$ cat config.mk
export PLATFORM = ihp-sg13g2
export DESIGN_NAME = reg_exec_controller_flat
export DESIGN_NICKNAME = d
export VERILOG_FILES = /design/src/rtl/reg_exec_controller_if.sv /design/src/rtl/reg_exec_controller.sv /design/src/flat_wrapper.sv
export SDC_FILE = /design/constraint.sdc
export NUM_CORES = 1
export LEC_CHECK = 0
export BUFFER_PORTS_ARGS = -buffer_cell sg13g2_buf_2
export CAP_MARGIN = 20
export CORE_UTILIZATION = 37
export DETAILED_ROUTE_END_ITERATION = 6
export PLACE_DENSITY = 0.67
export SKIP_LAST_GASP = 1
export SLEW_MARGIN = 40
export SYNTH_ARGS = -nofsm -noshare
export SYNTH_HDL_FRONTEND = slang
export SYNTH_SLANG_ARGS = --single-unit
export TNS_END_PERCENT = 5
$ cat constraint.sdc
create_clock -name clk -period 1.3 [get_ports clk]
set_input_delay 0 -clock clk [delete_from_list [all_inputs] [get_ports clk]]
set_output_delay 0 -clock clk [all_outputs]
set_load 0.01 [all_outputs]
$ cat src/rtl/reg_exec_controller_if.sv
// Handshake and register-file bundle between the execute/writeback controller,
// its instruction source and the 4-entry register file.
interface reg_exec_controller_if #(
    parameter int W = 4
) ();
    logic [7:0]   instr;
    logic         instr_valid;
    logic         instr_ready;
    logic [1:0]   A1;
    logic [1:0]   A2;
    logic [W-1:0] RD1;
    logic [W-1:0] RD2;
    logic [1:0]   A3;
    logic [W-1:0] WD3;
    logic         WE3;
    logic         done;
    logic [3:0]   flags;

    // The controller side: consumes instructions and read data, drives addresses and write-back.
    modport slave (
        input  instr, instr_valid, RD1, RD2,
        output instr_ready, A1, A2, A3, WD3, WE3, done, flags
    );

    // The environment side: instruction source plus register file.
    modport master (
        output instr, instr_valid, RD1, RD2,
        input  instr_ready, A1, A2, A3, WD3, WE3, done, flags
    );
endinterface

$ cat src/rtl/reg_exec_controller.sv
// Four-state execute/writeback controller for a 4-entry register file (IDLE/READ/EXEC/WRITE).
// Define REG_EXEC_FLAGS_EN to build the NZCV flag register; otherwise flags is tied to zero.
module reg_exec_controller #(
    parameter int W = 4
) (
    input  logic                  clk,
    input  logic                  rst,
    reg_exec_controller_if.slave  bus
);

    typedef enum logic [1:0] {
        S_IDLE  = 2'd0,
        S_READ  = 2'd1,
        S_EXEC  = 2'd2,
        S_WRITE = 2'd3
    } state_t;

    localparam logic [1:0] OP_ADD = 2'b00;
    localparam logic [1:0] OP_SUB = 2'b01;
    localparam logic [1:0] OP_AND = 2'b10;
    localparam logic [1:0] OP_ORR = 2'b11;

    state_t              r_state;
    state_t              w_next;
    logic                w_ready;
    logic                w_write;
    logic                w_accept;

    logic [7:0]          r_hold_p0;
    logic signed [W-1:0] r_op_a_p1;
    logic signed [W-1:0] r_op_b_p1;
    logic [W-1:0]        r_result_p2;

    function automatic logic [W-1:0] alu_f(
        input logic [1:0]          op,
        input logic signed [W-1:0] a,
        input logic signed [W-1:0] b
    );
        logic [W-1:0] res;
        res = '0;
        case (op)
            OP_ADD:  res = a + b;
            OP_SUB:  res = a + ~b + W'(1);
            OP_AND:  res = a & b;
            default: res = a | b;
        endcase
        return res;
    endfunction

`ifdef REG_EXEC_FLAGS_EN
    // The W+1 bit sum exposes the carry; SUB carry is the inverted borrow.
    function automatic logic [3:0] nzcv_f(
        input logic [1:0]          op,
        input logic signed [W-1:0] a,
        input logic signed [W-1:0] b
    );
        logic [W:0] sum;
        logic       c;
        logic       v;
        sum = '0;
        c   = 1'b0;
        v   = 1'b0;
        case (op)
            OP_ADD: begin
                sum = {1'b0, a} + {1'b0, b};
                c   = sum[W];
                v   = (a[W-1] == b[W-1]) && (sum[W-1] != a[W-1]);
            end
            OP_SUB: begin
                sum = {1'b0, a} + {1'b0, ~b} + (W+1)'(1);
                c   = sum[W];
                v   = (a[W-1] != b[W-1]) && (sum[W-1] != a[W-1]);
            end
            OP_AND:  sum = {1'b0, a & b};
            default: sum = {1'b0, a | b};
        endcase
        return {sum[W-1], (sum[W-1:0] == '0), c, v};
    endfunction
`endif

    always_ff @(posedge clk or posedge rst) begin
        if (rst) begin
            r_state <= S_IDLE;
        end else begin
            r_state <= w_next;
        end
    end

    always_comb begin
        w_next  = r_state;
        w_ready = 1'b0;
        w_write = 1'b0;
        case (r_state)
            S_IDLE: begin
                w_ready = 1'b1;
                if (bus.instr_valid) begin
                    w_next = S_READ;
                end
            end
            S_READ:  w_next = S_EXEC;
            S_EXEC:  w_next = S_WRITE;
            S_WRITE: begin
                w_write = 1'b1;
                w_next  = S_IDLE;
            end
            default: w_next = S_IDLE;
        endcase
    end

    assign w_accept = w_ready && bus.instr_valid;

    // Stage p0: instruction hold; p1: operands from the register file; p2: ALU result.
    always_ff @(posedge clk or posedge rst) begin
        if (rst) begin
            r_hold_p0   <= '0;
            r_op_a_p1   <= '0;
            r_op_b_p1   <= '0;
            r_result_p2 <= '0;
        end else begin
            if (w_accept) begin
                r_hold_p0 <= bus.instr;
            end
            if (r_state == S_READ) begin
                r_op_a_p1 <= bus.RD1;
                r_op_b_p1 <= bus.RD2;
            end
            if (r_state == S_EXEC) begin
                r_result_p2 <= alu_f(r_hold_p0[7:6], r_op_a_p1, r_op_b_p1);
            end
        end
    end

`ifdef REG_EXEC_FLAGS_EN
    logic [3:0] r_flags_p2;

    always_ff @(posedge clk or posedge rst) begin
        if (rst) begin
            r_flags_p2 <= 4'b0000;
        end else if (r_state == S_EXEC) begin
            r_flags_p2 <= nzcv_f(r_hold_p0[7:6], r_op_a_p1, r_op_b_p1);
        end
    end

    assign bus.flags = r_flags_p2;
`else
    assign bus.flags = 4'b0000;
`endif

    // Addresses come straight from the hold register so they keep their last value when idle.
    assign bus.instr_ready = w_ready;
    assign bus.A1          = r_hold_p0[3:2];
    assign bus.A2          = r_hold_p0[1:0];
    assign bus.A3          = r_hold_p0[5:4];
    assign bus.WD3         = r_result_p2;
    assign bus.WE3         = w_write;
    assign bus.done        = w_write;

endmodule

$ cat src/flat_wrapper.sv
// flat-port wrapper written by rule: the top's interface ports become plain ports
module reg_exec_controller_flat 
#(
    parameter int W = 4
)
  (clk, rst, bus_instr, bus_instr_valid, bus_RD1, bus_RD2, bus_instr_ready, bus_A1, bus_A2, bus_A3, bus_WD3, bus_WE3, bus_done, bus_flags);
  reg_exec_controller_if #(.W(W)) bus_i ();
  input  logic clk;
  input  logic rst;
  input wire logic [$bits(bus_i.instr)-1:0] bus_instr;
  input wire logic [$bits(bus_i.instr_valid)-1:0] bus_instr_valid;
  input wire logic [$bits(bus_i.RD1)-1:0] bus_RD1;
  input wire logic [$bits(bus_i.RD2)-1:0] bus_RD2;
  output wire logic [$bits(bus_i.instr_ready)-1:0] bus_instr_ready;
  output wire logic [$bits(bus_i.A1)-1:0] bus_A1;
  output wire logic [$bits(bus_i.A2)-1:0] bus_A2;
  output wire logic [$bits(bus_i.A3)-1:0] bus_A3;
  output wire logic [$bits(bus_i.WD3)-1:0] bus_WD3;
  output wire logic [$bits(bus_i.WE3)-1:0] bus_WE3;
  output wire logic [$bits(bus_i.done)-1:0] bus_done;
  output wire logic [$bits(bus_i.flags)-1:0] bus_flags;
  assign bus_i.instr = bus_instr;
  assign bus_i.instr_valid = bus_instr_valid;
  assign bus_i.RD1 = bus_RD1;
  assign bus_i.RD2 = bus_RD2;
  assign bus_instr_ready = bus_i.instr_ready;
  assign bus_A1 = bus_i.A1;
  assign bus_A2 = bus_i.A2;
  assign bus_A3 = bus_i.A3;
  assign bus_WD3 = bus_i.WD3;
  assign bus_WE3 = bus_i.WE3;
  assign bus_done = bus_i.done;
  assign bus_flags = bus_i.flags;
  reg_exec_controller #(.W(W)) u_core (.clk(clk), .rst(rst), .bus(bus_i));
endmodule
==> results of run 1 <==
## flip-flops by register name, summed over array words and instances (netlist names)
name,cells
u_core.bus.WD3,4
u_core.r_op_b_p1,4
u_core.r_op_a_p1,4
u_core.r_state,2
u_core.r_hold_p0,8
## cell type report
type | instances | area [um2]
Inverter | 8 | 43.55
Fill cell | 351 | 3045
Sequential cell | 22 | 1078
Tie cell | 4 | 29.03
Clock inverter | 2 | 10.89
Multi-Input combinational cell | 98 | 1041
Clock buffer | 5 | 72.58
Timing Repair Buffer | 58 | 631.4
## critical path: cells and delay by family, from the launching register on
family / cells / cell delay, ps
compound gates: 4 / 630
flops: 1 / 260
simple gates: 2 / 170
## metrics by stage
step / power [mW] / hold slack (ps) / worst slack [ps] / utilization
after floorplan: 2.555 / 95.57 / 311.6 / -
after global placement: 2.799 / 160.8 / 248.9 / 0.4277
after detailed placement: 2.848 / 166.6 / 140.2 / 0.4277
after CTS: 3.186 / 2.334 / 142.3 / 0.4857
after global routing: 3.409 / 77.39 / 38.53 / 0.4884
final: 3.175 / 76.88 / 124.6 / 0.4884
## cell usage after synthesis (all sizes together), types with 2 or more instances
cell type / instances
nand2b: 12
a21oi: 3
a21o: 4
nor2: 7
nor3: 6
nand3: 2
nand4: 3
buf: 17
dfrbpq: 22
o21ai: 20
inv: 8
nand3b: 2
nand2: 10
nor2b: 4
a22oi: 3
mux2: 12
and2: 2
## cell usage in the layout, fill, tap and decap left out, types with 4 or more instances in the layout
cell type      count
tielo              4
nor3_1             6
dlygate4sd3_1     17
o21ai_1           20
nand2b_1          12
nand2_1           10
buf_4              5
dfrbpq_1          22
inv_1             10
buf_1             10
buf_2             31
nor2_1             6
a21o_1             4
mux2_1            11
## kinds of logic (layout without fill, tap and decap cells)
| group | after synthesis | after routing | share of synthesized area |
|---|---|---|---|
| other | 1 | 4 | 0.003118 |
| DFF | 22 | 22 | 0.4630 |
| AOI/OAI and AO/OA | 31 | 31 | 0.1317 |
| and+or+nand+nor | 53 | 53 | 0.2089 |
| muxes | 12 | 12 | 0.09431 |
| xor gates and xnor gates | 2 | 2 | 0.01247 |
| buffers and inverters | 25 | 73 | 0.08652 |
## report_power, final
part	internal (mW)	switching (mW)
Clock	0.146	0.152
Combinational	0.650	0.601
Sequential	1.39	0.240
Total	2.18	0.993
## worst max-delay path by stage
stage | startpoint | cells after the start | end | slack, ps
global route | u_core.r_op_b_p1[1] | 6 | u_core.bus.WD3[3] | 40
floorplan | u_core.r_op_b_p1[0] | 6 | u_core.bus.WD3[3] | 310
global placement | u_core.r_op_b_p1[0] | 6 | u_core.bus.WD3[3] | 250
CTS | u_core.r_op_b_p1[0] | 6 | u_core.bus.WD3[3] | 140
detailed placement | u_core.r_op_b_p1[0] | 6 | u_core.bus.WD3[3] | 140
finish | u_core.r_op_b_p1[0] | 6 | u_core.bus.WD3[3] | 120
## per-layer routing
metal | routed length [um] | vias to the layer above | part of all wire | GRT usage
Metal5 | 0 | - | 0 | 0
Metal4 | 147 | 0 | 0.033 | 0.003702
Metal3 | 2050 | 20 | 0.46 | 0.08588
Metal2 | 2307 | 504 | 0.51 | 0.1274
Metal1 | - | 608 | - | -
## what timing repair did
item	in CTS	in global routing
hold buffers	16	1
endpoints found under the hold margin	16	1
setup endpoints to repair	0	0
==> summary.md, run 1 <==
| Metric | Value |
|---|---|
| Well-tap cell count | 0 |
| H-tree lvl count | 2 |
| PortBufs | 31 |
| Final ANT Viol Nets | 0 |
| Fin crit period | 1175 ps |
| Synth area leaders | dfrbpq_1, mux2_1, o21ai_1, nand2b_1, buf_1 |
| Number of global-route vias before repair | ~1300 |
| I/O pin count | 36 |
| Post-Layout Inst Area | a little under 3000 um2 |
| Top-area cell type share of the netlist area | 0.4630 |
| Max IR drop VDD | 21.79 mV |
| Status | complete, no violations |
| Pwr/cell area | approximately 1100 nW/um2 |
| Unique masters post-synth | 31 |
| Mapped Cells | 146 |
| Fin crit share | 0.9041 |
| Aggregate global-route resource usage | 0.05292 |
| Yosys top cell by area | dfrbpq_1 |
| Number of detailed-route iterations in the first pass | 4 |
| Reg2Reg Depth | 6 |
| Worst rel slew slack | 0.8841 |
| DRC Markers | 0 |
| Vias per cell | 5.746 |
| Pleak | 208.3 nW |
| F_max | 0.8508 GHz |
| CP Launch Type | flop |
| Diode count | 0 |
| Max FO, Critical Path | 8 |
| Top FF cell, synth | dfrbpq_1 |
| Root buf cell | buf_4 |
| Largest net degree at the start of global routing | 9 |
| Nets@finish | 216 |
| Slew Viols, Final | 0 |
| Fin. Hold Viols | 0 |
| Critical-path cell list | a22oi_1 > o21ai_1 > a21o_1 > nand4_1 > o21ai_1 > nand2b_1 |
| Later-pin clock latency in the skew report | 190 ps |
| CP endpoint kind | flop |
| Die ar. | roughly 13000 um2 |
| CP Data Arrival Time | 1260 ps |
| Die height | 114.3 um |
| Global-route wire length before repair | 7.596 mm |
| Mapped cell area | 2328 um2 |
| Hold WC Path Type | input pin to async pin |
| Worst Path Required | ~1400 ps |
| Rows | 20 |
| Post-DP Area | 2546 um2 |
| Pins over their fanout limit | 0 |
| Worst path max stage delay | between 200 and 300 ps |
| CTS tree | built |
| Yosys warnings | 1 |
| Crit path kind | flop to flop |
| Drt wl/cell | approximately 23 um |
| Final setup skew | 4.728 ps |
| Core box area | 5951 um2 |
| Initial core utilization | 0.3912 |
| Worst-path clk slew | 50 ps |
| Synth Register Bits | 22 |
| Postcts setup bufs | 0 |
| Clock buffer depth | 2 |
| Width of the die | 114.3 um |
| Max-cap check violation count | 0 |
| GR Overflow Total | 0 |
| Share of layout cells above drive strength 1 | 0.1980 |
| FF-to-FF Start | u_core.r_op_b_p1[0] |
| Sequential area share after synthesis | 0.4630 |
| Cell mode on critical path | o21ai_1 |
| Post-CTS sizing | 0 |
| Final setup viols | 0 |
| Worst-margin pin slew | 290.7 ps |
| Total wire length | 4.504 mm |
| Avg Cell Area, Syn | 15.94 um2 |
| Num CTS Buffers | 5 |
| Number of clock sinks | 22 |
| Vias | 1132 |
| Final GP Congestion | 0.5500 |
| Detailed Place HPWL | between 3 and 4 mm |
| Synth-to-layout area growth | 24.86% |
| CP max stage cell | dfrbpq_1 |
| Slack of the worst reg-to-reg path | between 100 and 150 ps |
| Setup tns final | 0 ps |
| Post-Layout Cell Count | around 200 |
| Initial antenna violation count | 0 |
| Starting DRT DRC Count | between 100 and 150 |
| RSZ-0062 raised after global routing | no |
| Inst Count DP | 173 |
| Capturing point of the worst reg2reg path | u_core.bus.WD3[3] |
Note: power is estimated with default switching activity, not from simulation.
==> run 2, diff against run 1 <==
--- a/config.mk
+++ b/config.mk
@@ -7,9 +7,9 @@
 export LEC_CHECK = 0
 export BUFFER_PORTS_ARGS = -buffer_cell sg13g2_buf_2
 export CAP_MARGIN = 20
+export CORE_MARGIN = 35
 export CORE_UTILIZATION = 37
 export DETAILED_ROUTE_END_ITERATION = 6
-export PLACE_DENSITY = 0.67
 export SKIP_LAST_GASP = 1
 export SLEW_MARGIN = 40
 export SYNTH_ARGS = -nofsm -noshare
==> summary.md, run 2 (synthesized netlist as in run 1, its figures left out) <==
| Metric | Value |
|---|---|
| Slack of the worst reg-to-reg path | 160 ps |
| CP endpoint kind | flop |
| Metal3 wire length | 2.405 mm |
| Pins over their fanout limit | 0 |
| Rows | 20 |
| Number of clock sinks | 22 |
| Fin crit period | 1142 ps |
| CP max stage cell | dfrbpq_1 |
| Worst path max stage delay | 270 ps |
| Max reg flops | 8 |
| Die height | 149.3 um |
| Fin crit share | 0.8781 |
| Final setup skew | 3.954 ps |
| Max FO, Critical Path | 8 |
| Core box area | 5988 um2 |
| Max IR drop VDD | 7.733 mV |
| Worst Path Required | 1380 ps |
| Worst rel slew slack | 0.8821 |
| Vias per cell | between 5 and 6 |
| Die ar. | 22300 um2 |
| FILL cells | about 360 |
| Num CTS Buffers | 5 |
| Well-tap cell count | 0 |
| I/O pin count | 36 |
| F_max | 0.8760 GHz |
| Status | complete, no violations |
| Share of layout cells above drive strength 1 | 0.1970 |
| Worst-path clk slew | 50 ps |
| Final WS setup | 158.4 ps |
| Max-cap check violation count | 0 |
| Global-route wire length before repair | 7.869 mm |
| Detailed Place HPWL | ~4.2 mm |
| DRT Metal2 WL | between 2 and 3 mm |
| Total wire length | 5.204 mm |
| Setup tns final | 0 ps |
| Most common cell after layout, fill and taps aside | buf_2 |
| Pleak | 210.0 nW |
| CP Launch Type | flop |
| Hold WC Path Type | input pin to async pin |
| Post-CTS sizing | 0 |
| Number of detailed-route iterations in the first pass | 4 |
| Number of global-route vias before repair | between 1000 and 1500 |
| Metal4 WL | 207 um |
| Clock buffer depth | 2 |
| H-tree lvl count | 2 |
| Worst setup startpoint | u_core.r_op_b_p1[0] |
| Buffers plus inverters on the worst setup path | 0 |
| Initial core utilization | 0.3888 |
| Final setup viols | 0 |
| CP Depth | 6 |
| Biggest register | u_core.r_hold_p0 |
| Aggregate global-route resource usage | 0.03220 |
| Diode count | 0 |
| CTS tree | built |
| Reg2Reg Depth | 6 |
| Fin. Hold Viols | 0 |
| Starting DRT DRC Count | 46 |
| Later-pin clock latency in the skew report | 190 ps |
| Capturing point of the worst reg2reg path | u_core.bus.WD3[3] |
| Final GP Congestion | 0.5621 |
| Pre-CTS setup slack | 188.6 ps |
| DRC Markers | 0 |
| Slew Viols, Final | 0 |
| Worst setup path endpoint | u_core.bus.WD3[3] |
| Crit path kind | flop to flop |
| Root buf cell | buf_4 |
| Nets@finish | 217 |
| Pwr/cell area | ~1100 nW/um2 |
| Crit-path leading delay family | compound AO/OA/AOI/OAI gates |
| Cell mode on critical path | o21ai_1 |
| GR Overflow Total | 0 |
| RSZ-0062 raised after global routing | no |
| Worst-margin pin slew | approximately 300 ps |
| Drt wl/cell | 26.28 um |
| Final ANT Viol Nets | 0 |
| Initial antenna violation count | 0 |
| FF-to-FF Start | u_core.r_op_b_p1[0] |
| Vias | 1149 |
| Largest net degree at the start of global routing | 9 |
| Synth-to-layout area growth | 25.18% |
| Critical-path cell list | a22oi_1 > o21ai_1 > a21o_1 > nand4_1 > o21ai_1 > nand2b_1 |
| PortBufs | 31 |
| Most frequent cells in the layout | buf_2, dfrbpq_1, o21ai_1 |
| Width of the die | 149.3 um |
| CP Data Arrival Time | 1230 ps |
## run 2: changes by cell type in the layout (fill, tap and decap cells not counted)
| cell | previous run | this run |
|---|---|---|
| buf_1 | 10 | 11 |
## run 2: where the power goes
part	internal [mW]	switching [mW]
combinational	0.654	0.624
clock	0.146	0.155
sequential	1.39	0.229
total	2.19	1.01
## run 2: layout make-up
cell class,count,area [um2],area share
Sequential cell,22,1078,0.3699
Clock inverter,2,10.89,0.003736
Clock buffer,5,72.58,0.02491
Timing Repair Buffer,59,638.7,0.2192
Multi-Input combinational cell,98,1041,0.3574
Tie cell,4,29.03,0.009963
Inverter,8,43.55,0.01494
## run 2: worst reg2reg max path, stage by stage (launching register included)
cell      delay [ps]
dfrbpq_1         270
a22oi_1          110
o21ai_1          210
a21o_1           160
nand4_1          110
o21ai_1          110
nand2b_1          60
## run 2: routing by layer
| layer | up-vias | global-route usage | share of wire |
|---|---|---|---|
| Metal5 | - | 0 | 0 |
| Metal4 | 0 | 0.0004044 | 0.040 |
| Metal3 | 37 | 0.05268 | 0.46 |
| Metal2 | 500 | 0.07846 | 0.50 |
| Metal1 | 612 | - | - |
## run 2: worst min path at each step
| stage | startpoint | endpoint | slack [ps] | cells past startpoint |
|---|---|---|---|---|
| finish | rst | u_core.r_hold_p0[7] | 50 | 2 |
| global route | rst | u_core.r_hold_p0[7] | 50 | 2 |
| CTS | rst | u_core.r_hold_p0[7] | 40 | 2 |
| detailed placement | bus_RD2[1] | u_core.r_op_b_p1[1] | 170 | 3 |
| global placement | bus_RD2[3] | u_core.r_op_b_p1[3] | 160 | 3 |
| floorplan | bus_RD1[1] | u_core.r_op_a_p1[1] | 100 | 2 |
## run 2: metrics by stage
stage | power [mW] | util | cell area [um2] | cells | hold WS [ps]
after floorplan | 2.555 | - | 2350 | 149 | 95.57
after global routing | 3.400 | 0.4867 | 2914 | 198 | 54.70
final | 3.195 | 0.4867 | 2914 | 198 | 53.79
after detailed placement | 2.878 | 0.4264 | 2553 | 174 | 168.5
after global placement | 2.829 | 0.4264 | 2553 | 174 | 161.6
after CTS | 3.220 | 0.4867 | 2914 | 198 | 44.70
## run 2: timing repair
| action | in CTS | in global routing |
|---|---|---|
| hold endpoints to repair | 17 | 0 |
| hold buffers | 17 | 0 |
| setup buffers | 0 | 0 |
==> run 3, diff against run 2 <==
--- a/config.mk
+++ b/config.mk
@@ -8,8 +8,9 @@
 export BUFFER_PORTS_ARGS = -buffer_cell sg13g2_buf_2
 export CAP_MARGIN = 20
 export CORE_MARGIN = 35
-export CORE_UTILIZATION = 37
+export CORE_UTILIZATION = 45
 export DETAILED_ROUTE_END_ITERATION = 6
+export PLACE_DENSITY = 0.7
 export SKIP_LAST_GASP = 1
 export SLEW_MARGIN = 40
 export SYNTH_ARGS = -nofsm -noshare
==> summary.md, run 3 (synthesized netlist as in run 1, its figures left out) <==
| Metric | Value |
|---|---|
| Most common cell after layout, fill and taps aside | buf_2 |
| Cell mode on critical path | o21ai_1 |
| Width of the die | 141.9 um |
| Worst Path Required | 1380 ps |
| Fin. Hold Viols | 0 |
| Max FO, Critical Path | 7 |
| Share of layout cells above drive strength 1 | 0.2073 |
| F_max | approximately 0.84 GHz |
| I/O pin count | 36 |
| Aggregate global-route resource usage | 0.03409 |
| Core box area | 4866 um2 |
| FILL cells | about 260 |
| Number of detailed-route iterations in the first pass | 4 |
| PortBufs | 31 |
| Drt wl/cell | between 20 and 30 um |
| Root buf cell | buf_4 |
| Max reg flops | 8 |
| CTS tree | built |
| Worst path max stage delay | 270 ps |
| Rows | 18 |
| Total wire length | 5.121 mm |
| Post-CTS sizing | 0 |
| Worst rel slew slack | 0.8881 |
| Num CTS Buffers | 5 |
| Post-Layout Cell Count | just under 200 |
| Critical-path cell list | a22oi_1 > o21ai_1 > a21o_1 > nand4_1 > o21ai_1 > nand2b_1 |
| Diode count | 0 |
| Number of global-route vias before repair | 1070 |
| Max-cap check violation count | 0 |
| Initial antenna violation count | 0 |
| Inst Count DP | approximately 170 |
| Slew Viols, Final | 0 |
| CP endpoint kind | flop |
| Later-pin clock latency in the skew report | 190 ps |
| Pins over their fanout limit | 0 |
| Number of clock sinks | 22 |
| CP Launch Type | flop |
| Final setup viols | 0 |
| Die height | 141.9 um |
| Nets@finish | 212 |
| RSZ-0062 raised after global routing | no |
| Worst-margin pin slew | 280.5 ps |
| Fin crit share | 0.9178 |
| Vias | 1150 |
| Pwr/cell area | 1116 nW/um2 |
| Pleak | 143.1 nW |
| Largest net degree at the start of global routing | 9 |
| GR Overflow Total | 0 |
| Final setup skew | 5.367 ps |
| Global-route wire length before repair | between 7 and 8 mm |
| CP Data Arrival Time | approximately 1300 ps |
| Starting DRT DRC Count | 52 |
| H-tree lvl count | 2 |
| Pre-CTS setup slack | 143.5 ps |
| Worst-path clk slew | 50 ps |
| Detailed Place HPWL | 3.971 mm |
| Postcts setup bufs | 0 |
| Max IR drop VDD | 11.36 mV |
| Crit path kind | flop to flop |
| Hold WC Path Type | input pin to flop |
| CP max stage cell | dfrbpq_1 |
| Setup tns final | 0 ps |
| Final GP Congestion | approximately 0.52 |
| Fin crit period | between 1000 and 1500 ps |
| Vias per cell | between 5 and 6 |
| Status | complete, no violations |
| Die ar. | 20140 um2 |
| Biggest register | u_core.r_hold_p0 |
| Initial core utilization | 0.4784 |
| Final ANT Viol Nets | 0 |
| Synth-to-layout area growth | 23.15% |
| DRC Markers | 0 |
| Most frequent cells in the layout | buf_2, dfrbpq_1, o21ai_1 |
| Final WS setup | 106.9 ps |
| Clock buffer depth | 2 |
| Well-tap cell count | 0 |
-- run 3: cell count changes in the layout (fill, tap and decap cells not counted) --
cell	delta
buf_1	-3
dlygate4sd3_1	-3
buf_8	+1
-- run 3: final timing paths --
check                      slack [ps]                start                  end  depth (start not counted)
setup / recovery                  110  u_core.r_op_a_p1[1]    u_core.bus.WD3[3]                          6
hold / removal                     10         bus_instr[1]  u_core.r_hold_p0[1]                          2
setup reg to reg                  110  u_core.r_op_a_p1[1]    u_core.bus.WD3[3]                          6
hold reg to reg                   300    u_core.bus.WD3[1]    u_core.bus.WD3[1]                          2
max in group asynchronous         820                  rst  u_core.r_op_b_p1[2]                          3
min in group asynchronous         170                  rst  u_core.r_hold_p0[1]                          2
-- run 3: report_power, final --
| part | internal (mW) | total [mW] | switching [mW] |
|---|---|---|---|
| sequential | 1.39 | 1.62 | 0.229 |
| combinational | 0.669 | 1.29 | 0.618 |
| clock | 0.146 | 0.297 | 0.151 |
| total | 2.20 | 3.20 | 0.997 |
-- run 3: final cells by class --
cell class,instances,area (um2),share of cell area
clock buffer,5,72.58,0.02532
multi-input combinational,98,1041,0.3633
sequential,22,1078,0.3759
tie,4,29.03,0.01013
clock inverter,2,10.89,0.003797
timing repair buffer,54,591.5,0.2063
inverter,8,43.55,0.01519
-- run 3: repair_timing --
item / 4_1_cts / 5_1_grt
setup endpoints to repair: 0 / 0
endpoints found under the hold margin: 10 / 4
hold buffers: 10 / 4
-- run 3: through the flow --
step | area (um2) | hold WS, ps | util | power [mW]
2_1_floorplan | 2350 | 95.57 | - | 2.555
6_report | 2867 | 10.33 | 0.5891 | 3.199
3_3_place_gp | 2555 | 160.3 | 0.5250 | 2.843
4_1_cts | 2801 | 0.1386 | 0.5757 | 3.217
5_1_grt | 2867 | 0.5102 | 0.5891 | 3.406
3_5_place_dp | 2555 | 164.9 | 0.5250 | 2.889
-- run 3: critical path: cells and delay by family (launching register included) --
family | cells | cell delay [ps]
simple gates | 2 | 200
flops | 1 | 270
compound gates | 4 | 610
-- run 3: per-layer routing --
layer   track usage  vias up  wire length (um)
Metal5            0        -                 0
Metal1            -      598                 -
Metal4    0.0008977        0               160
Metal2      0.08528      524              2716
Metal3      0.05364       28              2244
